**config.mk**
```make
export PLATFORM = ihp-sg13g2
export DESIGN_NAME = vending_machine_gen_flat
export DESIGN_NICKNAME = d
export VERILOG_FILES = /design/src/rtl/vending_machine_gen_if.sv /design/src/rtl/vending_machine_gen.sv /design/src/flat_wrapper.sv
export SDC_FILE = /design/constraint.sdc
export NUM_CORES = 1
export LEC_CHECK = 0
export ABC_AREA = 0
export ABC_CLOCK_PERIOD_IN_PS = 1950
export BUFFER_PORTS_ARGS = -buffer_cell sg13g2_buf_4
export CAP_MARGIN = 20
export CORE_AREA = 20 20 83 86
export CTS_BUF_LIST = sg13g2_buf_16
export DETAILED_ROUTE_END_ITERATION = 10
export DIE_AREA = 0 0 103 106
export HOLD_SLACK_MARGIN = 0.06
export PLACE_DENSITY_LB_ADDON = 0.08
export SETUP_SLACK_MARGIN = 0.15
export SLEW_MARGIN = 25
export SYNTH_ARGS = -nofsm -noshare
export SYNTH_HDL_FRONTEND = slang
export SYNTH_SLANG_ARGS = --single-unit
```
**constraint.sdc**
```tcl
create_clock -name clk -period 1.95 [get_ports clk]
set_input_delay 0.0975 -clock clk [delete_from_list [all_inputs] [get_ports clk]]
set_output_delay 0.0975 -clock clk [all_outputs]
set_load 0.005 [all_outputs]
```
**src/rtl/vending_machine_gen_if.sv**
```systemverilog
// Coin/cancel inputs, dispense pulse and the change-nickel valid/ready port of the vending controller.
// The purchaser side drives coins and consumes change; the controller side owns credit and handshakes.
interface vending_machine_gen_if #(
    parameter int CREDIT_W = 5
);
    logic                io_nickel;
    logic                io_dime;
    logic                io_quarter;
    logic                io_cancel;
    logic                io_valid;
    logic                io_coin_reject;
    logic                io_change_valid;
    logic                io_change_ready;
    logic [CREDIT_W-1:0] io_credit;
    logic                io_busy;

    modport master (
        output io_nickel, io_dime, io_quarter, io_cancel, io_change_ready,
        input  io_valid, io_coin_reject, io_change_valid, io_credit, io_busy
    );

    modport slave (
        input  io_nickel, io_dime, io_quarter, io_cancel, io_change_ready,
        output io_valid, io_coin_reject, io_change_valid, io_credit, io_busy
    );
endinterface

```
**src/rtl/vending_machine_gen.sv**
```systemverilog
// Vending controller: accumulates credit in nickels, dispenses at PRICE, then pays change
// one nickel per valid/ready handshake. Cancel in COLLECT refunds the whole credit the same way.
module vending_machine_gen #(
    parameter int PRICE    = 4,
    parameter int CREDIT_W = 5
) (
    input  logic                   clk,
    input  logic                   reset,
    vending_machine_gen_if.slave   bus
);
    typedef enum logic [1:0] {IDLE, COLLECT, VEND, CHANGE} state_t;

    localparam logic [CREDIT_W:0]   PRICE_EXT = (CREDIT_W+1)'(PRICE);
    localparam logic [CREDIT_W-1:0] PRICE_C   = CREDIT_W'(PRICE);
    localparam logic [CREDIT_W-1:0] ONE       = CREDIT_W'(1);

    state_t              state_reg, state_next;
    logic [CREDIT_W-1:0] credit_reg, credit_next;
    logic                valid_reg, change_valid_reg, busy_reg;
    logic [CREDIT_W:0]   coin_val;
    logic [CREDIT_W:0]   sum;
    logic                coin_any, coin_multi, accepting;

    // Only one coin value is taken per cycle; quarter wins over dime wins over nickel.
    always_comb begin
        coin_val = '0;
        if (bus.io_quarter)
            coin_val = (CREDIT_W+1)'(5);
        else if (bus.io_dime)
            coin_val = (CREDIT_W+1)'(2);
        else if (bus.io_nickel)
            coin_val = (CREDIT_W+1)'(1);
    end

    assign coin_any   = bus.io_nickel | bus.io_dime | bus.io_quarter;
    assign coin_multi = (bus.io_nickel & bus.io_dime) | (bus.io_nickel & bus.io_quarter) |
                        (bus.io_dime & bus.io_quarter);
    assign accepting  = (state_reg == IDLE) || (state_reg == COLLECT && !bus.io_cancel);
    assign sum        = {1'b0, credit_reg} + coin_val;

    // Held low during reset so no output toggles while the machine is being cleared.
    assign bus.io_coin_reject = reset & (accepting ? coin_multi : coin_any);

    always_comb begin
        state_next  = state_reg;
        credit_next = credit_reg;
        case (state_reg)
            IDLE, COLLECT: begin
                if (state_reg == COLLECT && bus.io_cancel) begin
                    state_next = CHANGE;
                end else if (coin_any) begin
                    credit_next = sum[CREDIT_W-1:0];
                    state_next  = (sum >= PRICE_EXT) ? VEND : COLLECT;
                end
            end
            VEND: begin
                credit_next = credit_reg - PRICE_C;
                state_next  = (credit_reg > PRICE_C) ? CHANGE : IDLE;
            end
            CHANGE: begin
                if (bus.io_change_ready) begin
                    credit_next = credit_reg - ONE;
                    if (credit_reg == ONE)
                        state_next = IDLE;
                end
            end
            default: begin
                state_next  = IDLE;
                credit_next = '0;
            end
        endcase
    end

    always_ff @(posedge clk or negedge reset) begin
        if (!reset) begin
            state_reg        <= IDLE;
            credit_reg       <= '0;
            valid_reg        <= 1'b0;
            change_valid_reg <= 1'b0;
            busy_reg         <= 1'b0;
        end else begin
            state_reg        <= state_next;
            credit_reg       <= credit_next;
            valid_reg        <= (state_next == VEND);
            change_valid_reg <= (state_next == CHANGE);
            busy_reg         <= (state_next == VEND) || (state_next == CHANGE);
        end
    end

    assign bus.io_valid        = valid_reg;
    assign bus.io_change_valid = change_valid_reg;
    assign bus.io_busy         = busy_reg;
    assign bus.io_credit       = credit_reg;
endmodule

```
**src/flat_wrapper.sv**
```systemverilog
// flat-port wrapper written by rule: the top's interface ports become plain ports
module vending_machine_gen_flat 
#(
    parameter int PRICE    = 4,
    parameter int CREDIT_W = 5
)
  (clk, reset, bus_io_nickel, bus_io_dime, bus_io_quarter, bus_io_cancel, bus_io_change_ready, bus_io_valid, bus_io_coin_reject, bus_io_change_valid, bus_io_credit, bus_io_busy);
  vending_machine_gen_if #(.CREDIT_W(CREDIT_W)) bus_i ();
  input  logic clk;
  input  logic reset;
  input wire logic [$bits(bus_i.io_nickel)-1:0] bus_io_nickel;
  input wire logic [$bits(bus_i.io_dime)-1:0] bus_io_dime;
  input wire logic [$bits(bus_i.io_quarter)-1:0] bus_io_quarter;
  input wire logic [$bits(bus_i.io_cancel)-1:0] bus_io_cancel;
  input wire logic [$bits(bus_i.io_change_ready)-1:0] bus_io_change_ready;
  output wire logic [$bits(bus_i.io_valid)-1:0] bus_io_valid;
  output wire logic [$bits(bus_i.io_coin_reject)-1:0] bus_io_coin_reject;
  output wire logic [$bits(bus_i.io_change_valid)-1:0] bus_io_change_valid;
  output wire logic [$bits(bus_i.io_credit)-1:0] bus_io_credit;
  output wire logic [$bits(bus_i.io_busy)-1:0] bus_io_busy;
  assign bus_i.io_nickel = bus_io_nickel;
  assign bus_i.io_dime = bus_io_dime;
  assign bus_i.io_quarter = bus_io_quarter;
  assign bus_i.io_cancel = bus_io_cancel;
  assign bus_i.io_change_ready = bus_io_change_ready;
  assign bus_io_valid = bus_i.io_valid;
  assign bus_io_coin_reject = bus_i.io_coin_reject;
  assign bus_io_change_valid = bus_i.io_change_valid;
  assign bus_io_credit = bus_i.io_credit;
  assign bus_io_busy = bus_i.io_busy;
  vending_machine_gen #(.PRICE(PRICE), .CREDIT_W(CREDIT_W)) u_core (.clk(clk), .reset(reset), .bus(bus_i));
endmodule
```
Yosys cells after proc, flatten, opt, wreduce, memory -nomap -nowiden --
Cells that the tools add are included. Widths: inputs -> output; s select.
Cells by class: magnitude comparators 2, equality and inequality tests 9, bitwise gates (word level) 8, reduce and logical (&&, ||, !) cells 8, multiplexer cells 15, $add $sub $neg 3
Operators with widths (number):
- $mux 5 | 3
- $pmux 5 s3 | 1
- $mux 2 | 6
- $mux 6 | 2
- $eq 2x2->1 const B | 4
- $add 5x6->6 | 1
- $ge 6x3->1 const B | 1
- $pmux 2 s3 | 1
- $eq 5x1->1 const B | 1
- $gt 5x3->1 const B | 1
- $sub 5x1->5 const B | 1
- $sub 5x3->5 const B | 1
- $and 1x1->1 | 4
- $ne 2x2->1 const B | 2
- $or 1x1->1 | 4
- $reduce_and 3->1 | 1
- $eq 2x1->1 const B | 1
- $logic_and 1x1->1 | 2
- $logic_not 2->1 | 1
- $logic_or 1x1->1 | 2
- $mux 1 | 2
- $ne 2x1->1 const B | 1
- $reduce_or 2->1 | 1
- $logic_not 1->1 | 1
Storage, ports and cells: logic and storage cells 50, output and inout port bits 9, input bits 7, register bits after elaboration 10

Logic depth before layout (Yosys ltp) --
Gate-level depths: netlist of run 1.
depth after elaboration 11, depth in mapped cells 6, mapped depth without buffers 5

Worst setup path after synthesis of run 1 --
Ideal clock, no wire load.
path type register to register, from register u_core.credit_reg[2] (netlist: u_core.bus.io_credit[2]), to register u_core.credit_reg[3] (netlist: u_core.bus.io_credit[3]), path buffers 1, cell stages (with the launch flop) 7, library setup time 122 ps, arrival time 793 ps, slack 1034 ps, data required time 1828 ps, period minus slack after synthesis 916 ps, cell sequence dfrbpq_1 -> buf_8 -> a21o_1 -> a221oi_1 -> or2_1 -> a21oi_2 -> xnor2_1
Between the ends: cells in the longest elaborated chain, start to end 4, elaborated cells between the ends (all ways) 7, those cells by class add/sub (3); mux (4)
Ends and longest elaborated chain:
- start: declaration | line vending_machine_gen.sv:18 | logic [CREDIT_W-1:0] credit_reg, credit_next;
- start signal: assignment | line vending_machine_gen.sv:83 | credit_reg <= credit_next;
- $add 5x6->6 | line vending_machine_gen.sv:39 | assign sum = {1'b0, credit_reg} + coin_val;
- $mux 5 | line vending_machine_gen.sv:51 | end else if (coin_any) begin
- $mux 5 | line vending_machine_gen.sv:49 | if (state_reg == COLLECT && bus.io_cancel) begin
- $pmux 5 s3 * | line vending_machine_gen.sv:47 | case (state_reg)
Mark *: on every way between the ends. The rest lies on a longest branch, timed or not. The select of a mux whose other input is x is not followed. A chain may end at the register's enable or synchronous reset.

==> results of run 1 <==
==> area by class of cell <==
| type | count | area (sq um) | area share |
|---|---|---|---|
| Clock buffer | 3 | 136.1 | 0.08731 |
| Clock inverter | 1 | 5.443 | 0.003492 |
| Inverter | 4 | 21.77 | 0.01397 |
| Multi-Input combinational cell | 68 | 685.8 | 0.4400 |
| Sequential cell | 9 | 440.9 | 0.2829 |
| Timing Repair Buffer | 22 | 268.5 | 0.1723 |
==> cell families (layout without fill, tap and decap cells) <==
logic type,after synthesis,after routing,synth area share
compound gates,25,25,0.2100
flops,9,9,0.3568
xor+xnor,5,5,0.05874
simple gates,38,38,0.2864
buf+inv,10,30,0.08811
==> worst paths after layout <==
check	startpoint	end	slack (ns)
worst max-delay path	u_core.bus.io_busy$_DFF_PN0_	bus_io_coin_reject	0.79
worst min-delay path	reset	u_core.bus.io_credit[3]$_DFFE_PN0P_	0.18
worst max register to register	u_core.bus.io_credit[0]$_DFFE_PN0P_	u_core.bus.io_credit[3]$_DFFE_PN0P_	0.85
worst min register to register	u_core.bus.io_credit[2]$_DFFE_PN0P_	u_core.bus.io_credit[2]$_DFFE_PN0P_	0.29
max in group asynchronous	reset	u_core.bus.io_credit[0]$_DFFE_PN0P_	1.53
min in group clk	bus_io_quarter	u_core.bus.io_valid$_DFF_PN0_	0.23
==> metal layers <==
metal   vias up  global-route usage  wire [um]
Metal1      350                   -          -
Metal2      308             0.09701       1384
Metal3        8             0.05102       1124
Metal4        0                   0         46
Metal5        -                   0          0
==> critical path: cells and delay by family, from the launching register on <==
kind,cells,cell delay (ns)
DFF,1,0.24
AOI/OAI and AO/OA,4,0.44
buffers and inverters,2,0.26
==> stage by stage <==
step | utilization | instance area (sq um) | setup WS (ns) | hold WS [ns]
6_report | 0.4130 | 1559 | 0.7914 | 0.1755
5_1_grt | 0.4130 | 1559 | 0.7045 | 0.1723
4_1_cts | 0.4130 | 1559 | 0.7893 | 0.1702
3_5_place_dp | 0.3755 | 1417 | 0.8452 | 0.2820
3_3_place_gp | 0.3755 | 1417 | 0.8168 | 0.2817
2_1_floorplan | - | 1236 | 1.034 | 0.1945
==> power groups by stage <==
stage,combinational (uW),sequential [uW],clock [uW]
final,494,436,288
after global routing,546,449,300
after CTS,500,436,293
after detailed placement,496,438,0
after global placement,508,435,0
after floorplan,381,413,0
==> cell usage in the layout, fill, tap and decap left out, types with 4 or more instances in the layout <==
cell / netlist / routed
a21oi_1: 6 / 6
buf_1: 1 / 7
nor2_1: 8 / 8
nor2b_1: 5 / 5
buf_4: 1 / 15
a21o_1: 4 / 4
inv_1: 4 / 5
dfrbpq_1: 9 / 9
o21ai_1: 11 / 11
==> reports/qor.yml, run 1 <==
synth:
  syn_area_sq_um: 1236
  ys.flop_type: "dfrbpq_1"
  synth_top_cells_by_count: "11 x o21ai_1, 9 x dfrbpq_1, 8 x nor2_1, 6 x a21oi_1, 5 x nor2b_1"
  yosys.area.top_type: "dfrbpq_1"
  yosysTopAreaCellShare: 0.3568
  seq_area_frac_synth: 0.3568
  yosysMostFrequentCell: "o21ai_1"
  ys_ff_latch: 9
  synth_cell_type_count: 27
  mappedNetlistNets: 94
  ys_top_cells_by_area: "dfrbpq_1 36%, o21ai_1 8.1%, nor2_1 4.7%"
  syn_area_per_cell_sq_um: 14.20
  synthCells: 87
  yosys_warnings: 1
setup_path:
  end_kind: "output port"
  slowest_stage: "dfrbpq_1"
  crit_chain: "buf_1, a21o_1, a21o_1, o21ai_1, a21oi_1, buf_4"
  cp.arrival_ns: 1.06
  crit_type: "reg -> out"
  critPathRequiredTime_ns: 1.85
  path_common_cell: "a21o_1"
  cp_slowest_stage_delay_ns: 0.24
  start_kind: "register"
  cp_max_fo: 7
  worstRegToRegCells: 6
global_route:
  grt_pass1_wl_um: 4154
  grt_max_degree: 9
  grt_pass1_vias: 712
  overflow: 0
  gr-usage-all-layers: 0.03526
  antenna_found_initial: 0
routing:
  viasPerCell: 6.224
  antenna_left: 0
  drt_wl_total_um: 2555
  drc_errors: 0
  post_drt_wl_per_cell_um: 23.88
  drt_iter0_drc: 80
  vias: 666
  firstDrtPassIters: 4
clocking:
  ctsResizeCount: 0
  numCtsBuffers: 3
  clock-sinks: 9
  clk_pin_slew_worst_paths_ns: 0.02
  htree_levels: 1
  clock_latency_ns: 0.12
  postCtsSetupRepairBufs: 0
  clk_root_buffer_cell: "buf_16"
  cts_hold_buf: 0
  cts_tree: "done"
  cts_buffer_depth: 2
power:
  p_leak_uw: 0.1457
  p_int_uw: 850.0
  power_uw: 1217
  p_sw_uw: 367.2
  combPwrFrac: 0.406
  share_seq_of_total_power: 0.358
  p_clk_frac: 0.236
  switching_share: 0.3017
  power.density_nw_per_um2: 781.1
  ir_worst_vdd_uv: 3351
sta:
  rsz0062_at_grt: "false"
  maxSlewHeadroom: 0.9109
  fmax_ghz: 0.8631
  min_period_over_period: 0.5942
  slew_violations: 0
  finClkSkew_ns: 0.0001204
  tns_ns: 0
  drv_fanout: 0
  setup_violations: 0
  hold_viol: 0
  min_period_ns: 1.159
  tightestPinTransition_ns: 0.2234
final_layout:
  layout-drive-gt1-share: 0.1963
  stdcell_count: 107
  area_delta_synth_final_pct: 26.14
  fin_nets: 115
  largest_register_ffs: 5
  nFillCells: 255
  diodes: 0
place:
  place_inst: 103
  io_buffer_count: 15
  place.gp.congestion: 0.4720
  dpl.hpwl_um: 2030
status:
  outcome: "finished clean"
floorplanning:
  ios: 16
  die_h_um: 106
  rows: 16
  core_sq_um: 3774
  start_util: 0.3274
  dieArea_sq_um: 10920
  taps: 0
  die_x_um: 103
hold_path:
  hold_class: "in -> async"
run:
  maxCapViolations: 0
Note: power is estimated with default switching activity, not from simulation.
==> run 2, diff against run 1 <==
- ABC_CLOCK_PERIOD_IN_PS: 1950 -> 950
- clock period: 1.95 -> 0.95 ns (I/O delays scaled with it)
==> run 2 against run 1 <==
Compared with the run above:
- critical path depth unchanged
- clock power increased by 110%
- global-route usage up 0.55 points
- clock skew up 0.0023 ns
- cell count is 21% higher
- final area is 20% higher
- non-clock buffer count is 23 higher
- first-iteration DRC count fell by 23%
- count of clock-buffer cells in the layout unchanged
- total power rose by 150%
- largest cell class unchanged
- highest routed layer unchanged
==> reports/qor.yml, run 2 (same netlist as run 1, synthesis figures left out) <==
routing:
  drc_errors: 0  # unchanged
  drt_wl_total_um: 2940  # was 2555 um
  vias: 741  # was 666
  antenna_left: 0  # unchanged
  post_drt_wl_per_cell_um: 22.62  # was 23.88 um
  metal2_length_um: 1624  # was 1384 um
  viasPerCell: 5.700  # was 6.224
  wl_metal3_um: 1272  # was 1124 um
  wl_metal4_um: 43  # was 46 um
  drt_iter0_drc: 62  # was 80
  firstDrtPassIters: 4  # unchanged
power:
  power.density_nw_per_um2: 1612  # was 781.1 nW/um^2
  ir_worst_vdd_uv: 7567  # was 3351 uV
  switching_share: 0.3055  # was 0.3017
  p_clk_frac: 0.198  # was 0.236
  p_sw_uw: 923.1  # was 367.2 uW
  combPwrFrac: 0.499  # was 0.406
  p_leak_uw: 0.1321  # was 0.1457 uW
  share_seq_of_total_power: 0.302  # was 0.358
  power_uw: 3022  # was 1217 uW
  p_int_uw: 2099  # was 850.0 uW
final_layout:
  stdcell_count: 130  # was 107
  fin_nets: 138  # was 115
  area_delta_synth_final_pct: 51.69  # was 26.14%
  layout-drive-gt1-share: 0.3615  # was 0.1963
  final_common_cell: "buf_1"  # was buf_4
  diodes: 0  # unchanged
  final_cell_mix: "20 x buf_1, 16 x buf_4, 11 x o21ai_1, 6 x nor2_1"  # was 15 x buf_4, 11 x o21ai_1, 9 x dfrbpq_1, 8 x nor2_1, 7 x buf_1
  largest_register_ffs: 5  # unchanged
floorplanning:
  dieArea_sq_um: 10920  # unchanged
  taps: 0  # unchanged
  die_x_um: 103  # unchanged
  core_sq_um: 3774  # unchanged
  die_h_um: 106  # unchanged
  ios: 16  # unchanged
  start_util: 0.3274  # unchanged
  rows: 16  # unchanged
clocking:
  numCtsBuffers: 3  # unchanged
  htree_levels: 1  # unchanged
  clock_latency_ns: 0.12  # about the same
  clk_pin_slew_worst_paths_ns: 0.02  # about the same
  cts_hold_buf: 0  # unchanged
  clock-sinks: 9  # unchanged
  clk_root_buffer_cell: "buf_16"  # unchanged
  cts_tree: "done"  # unchanged
  cts_buffer_depth: 2  # unchanged
setup_path:
  cp.arrival_ns: 0.86  # was 1.06 ns
  end_kind: "output port"  # unchanged
  r2r-start: "u_core.bus.io_busy$_DFF_PN0_"  # was u_core.bus.io_credit[0]$_DFFE_PN0P_
  startpoint: "u_core.bus.io_busy$_DFF_PN0_"  # unchanged
  start_kind: "register"  # unchanged
  cp_slowest_stage_delay_ns: 0.19  # was 0.24 ns
  crit_type: "reg -> out"  # unchanged
  slowest_stage: "dfrbpq_2"  # was dfrbpq_1
  critPathRequiredTime_ns: 0.90  # was 1.85 ns
  crit_chain: "buf_8, a21o_2, buf_1, o21ai_1, a21oi_1, buf_4"  # was buf_1, a21o_1, a21o_1, o21ai_1, a21oi_1, buf_4
  cp_max_fo: 4  # was 7
sta:
  hold_viol: 0  # unchanged
  slew_violations: 0  # unchanged
  drv_fanout: 0  # unchanged
  maxSlewHeadroom: 0.9248  # was 0.9109
  tightestPinTransition_ns: 0.1886  # was 0.2234 ns
  setup_ws_ns: 0.04469  # was 0.7914 ns
  tns_ns: 0  # unchanged
  fmax_ghz: 1.105
  min_period_over_period: 0.9530
  finClkSkew_ns: 0.002435  # was 0.0001204 ns
  rsz0062_at_grt: "true"  # was false
  min_period_ns: 0.9053
  setup_violations: 0  # unchanged
global_route:
  top_usage_layer: "Metal2"  # unchanged
  overflow: 0  # unchanged
  metal4_usage: 0  # unchanged
  grt_max_degree: 9  # unchanged
  grt_pass1_wl_um: 4924  # was 4154 um
  grt_pass1_vias: 811  # was 712
  antenna_found_initial: 0  # unchanged
  grt_util_metal3: 0.06517  # was 0.05102
  gr-usage-all-layers: 0.04075  # was 0.03526
  grt_use_metal2: 0.1034  # was 0.09701
place:
  place_ws_ns: 0.03341  # was 0.8452 ns
  io_buffer_count: 15  # unchanged
  dpl.hpwl_um: 2123  # was 2030 um
  place.gp.congestion: 0.5197  # was 0.4720
  place_inst: 109  # was 103
status:
  outcome: "finished clean"  # unchanged
run:
  maxCapViolations: 0  # unchanged
hold_path:
  hold_class: "in -> async"  # unchanged
==> run 2: cell count changes in the layout (fill, tap and decap cells not counted), sizes merged <==
cell / change
buf: +23
==> run 2: path summary, 6_finish.rpt <==
| path | to | depth (start not counted) | slack [ns] |
|---|---|---|---|
| setup / recovery | bus_io_coin_reject | 6 | 0.04 |
| min in group clk | u_core.bus.io_valid$_DFF_PN0_ | 3 | 0.15 |
| setup reg to reg | u_core.bus.io_credit[1]$_DFFE_PN0P_ | 4 | 0.05 |
| hold reg to reg | u_core.bus.io_credit[2]$_DFFE_PN0P_ | 2 | 0.36 |
| hold / removal | u_core.bus.io_credit[2]$_DFFE_PN0P_ | 1 | 0.13 |
| max in group asynchronous | u_core.bus.io_valid$_DFF_PN0_ | 2 | 0.61 |
==> run 2: final cells by class <==
type	count	area [sq um]
Multi-Input combinational cell	68	743.9
Clock inverter	1	5.443
Timing Repair Buffer	45	517.1
Sequential cell	9	450.0
Inverter	4	21.77
Clock buffer	3	136.1
Fill cell	231	1900
==> run 2: routing by layer <==
layer,up-vias,part of all wire
Metal2,332,0.55
Metal4,0,0.015
Metal3,10,0.43
Metal1,399,-
Metal5,-,0
==> run 2: stage by stage <==
step | cell area (sq um) | utilization | hold WS (ns)
global placement | 1493 | 0.3957 | 0.2537
floorplan | 1263 | - | 0.1445
detailed placement | 1493 | 0.3957 | 0.2526
finish | 1874 | 0.4966 | 0.1325
global route | 1874 | 0.4966 | 0.1290
CTS | 1827 | 0.4841 | 0.1305
==> run 2: worst max-delay path, delay by kind of cell, from the launching register on <==
family / cells / cell delay, ns
flops: 1 / 0.19
buf+inv: 3 / 0.25
compound gates: 3 / 0.31
==> run 2: timing repair <==
action	4_1_cts	5_1_grt
cloned	0	0
setup endpoints to repair	10	10
pin swaps	10	7
setup buffers	13	4
resized for setup	17	5
==> run 2: power by group through the flow <==
| stage | clock network, uW | logic, uW | registers, uW |
|---|---|---|---|
| 3_5_place_dp | 0 | 1140 | 908 |
| 2_1_floorplan | 0 | 826 | 865 |
| 3_3_place_gp | 0 | 1170 | 903 |
| 4_1_cts | 603 | 1440 | 913 |
| 5_1_grt | 627 | 1660 | 933 |
| 6_report | 599 | 1510 | 914 |
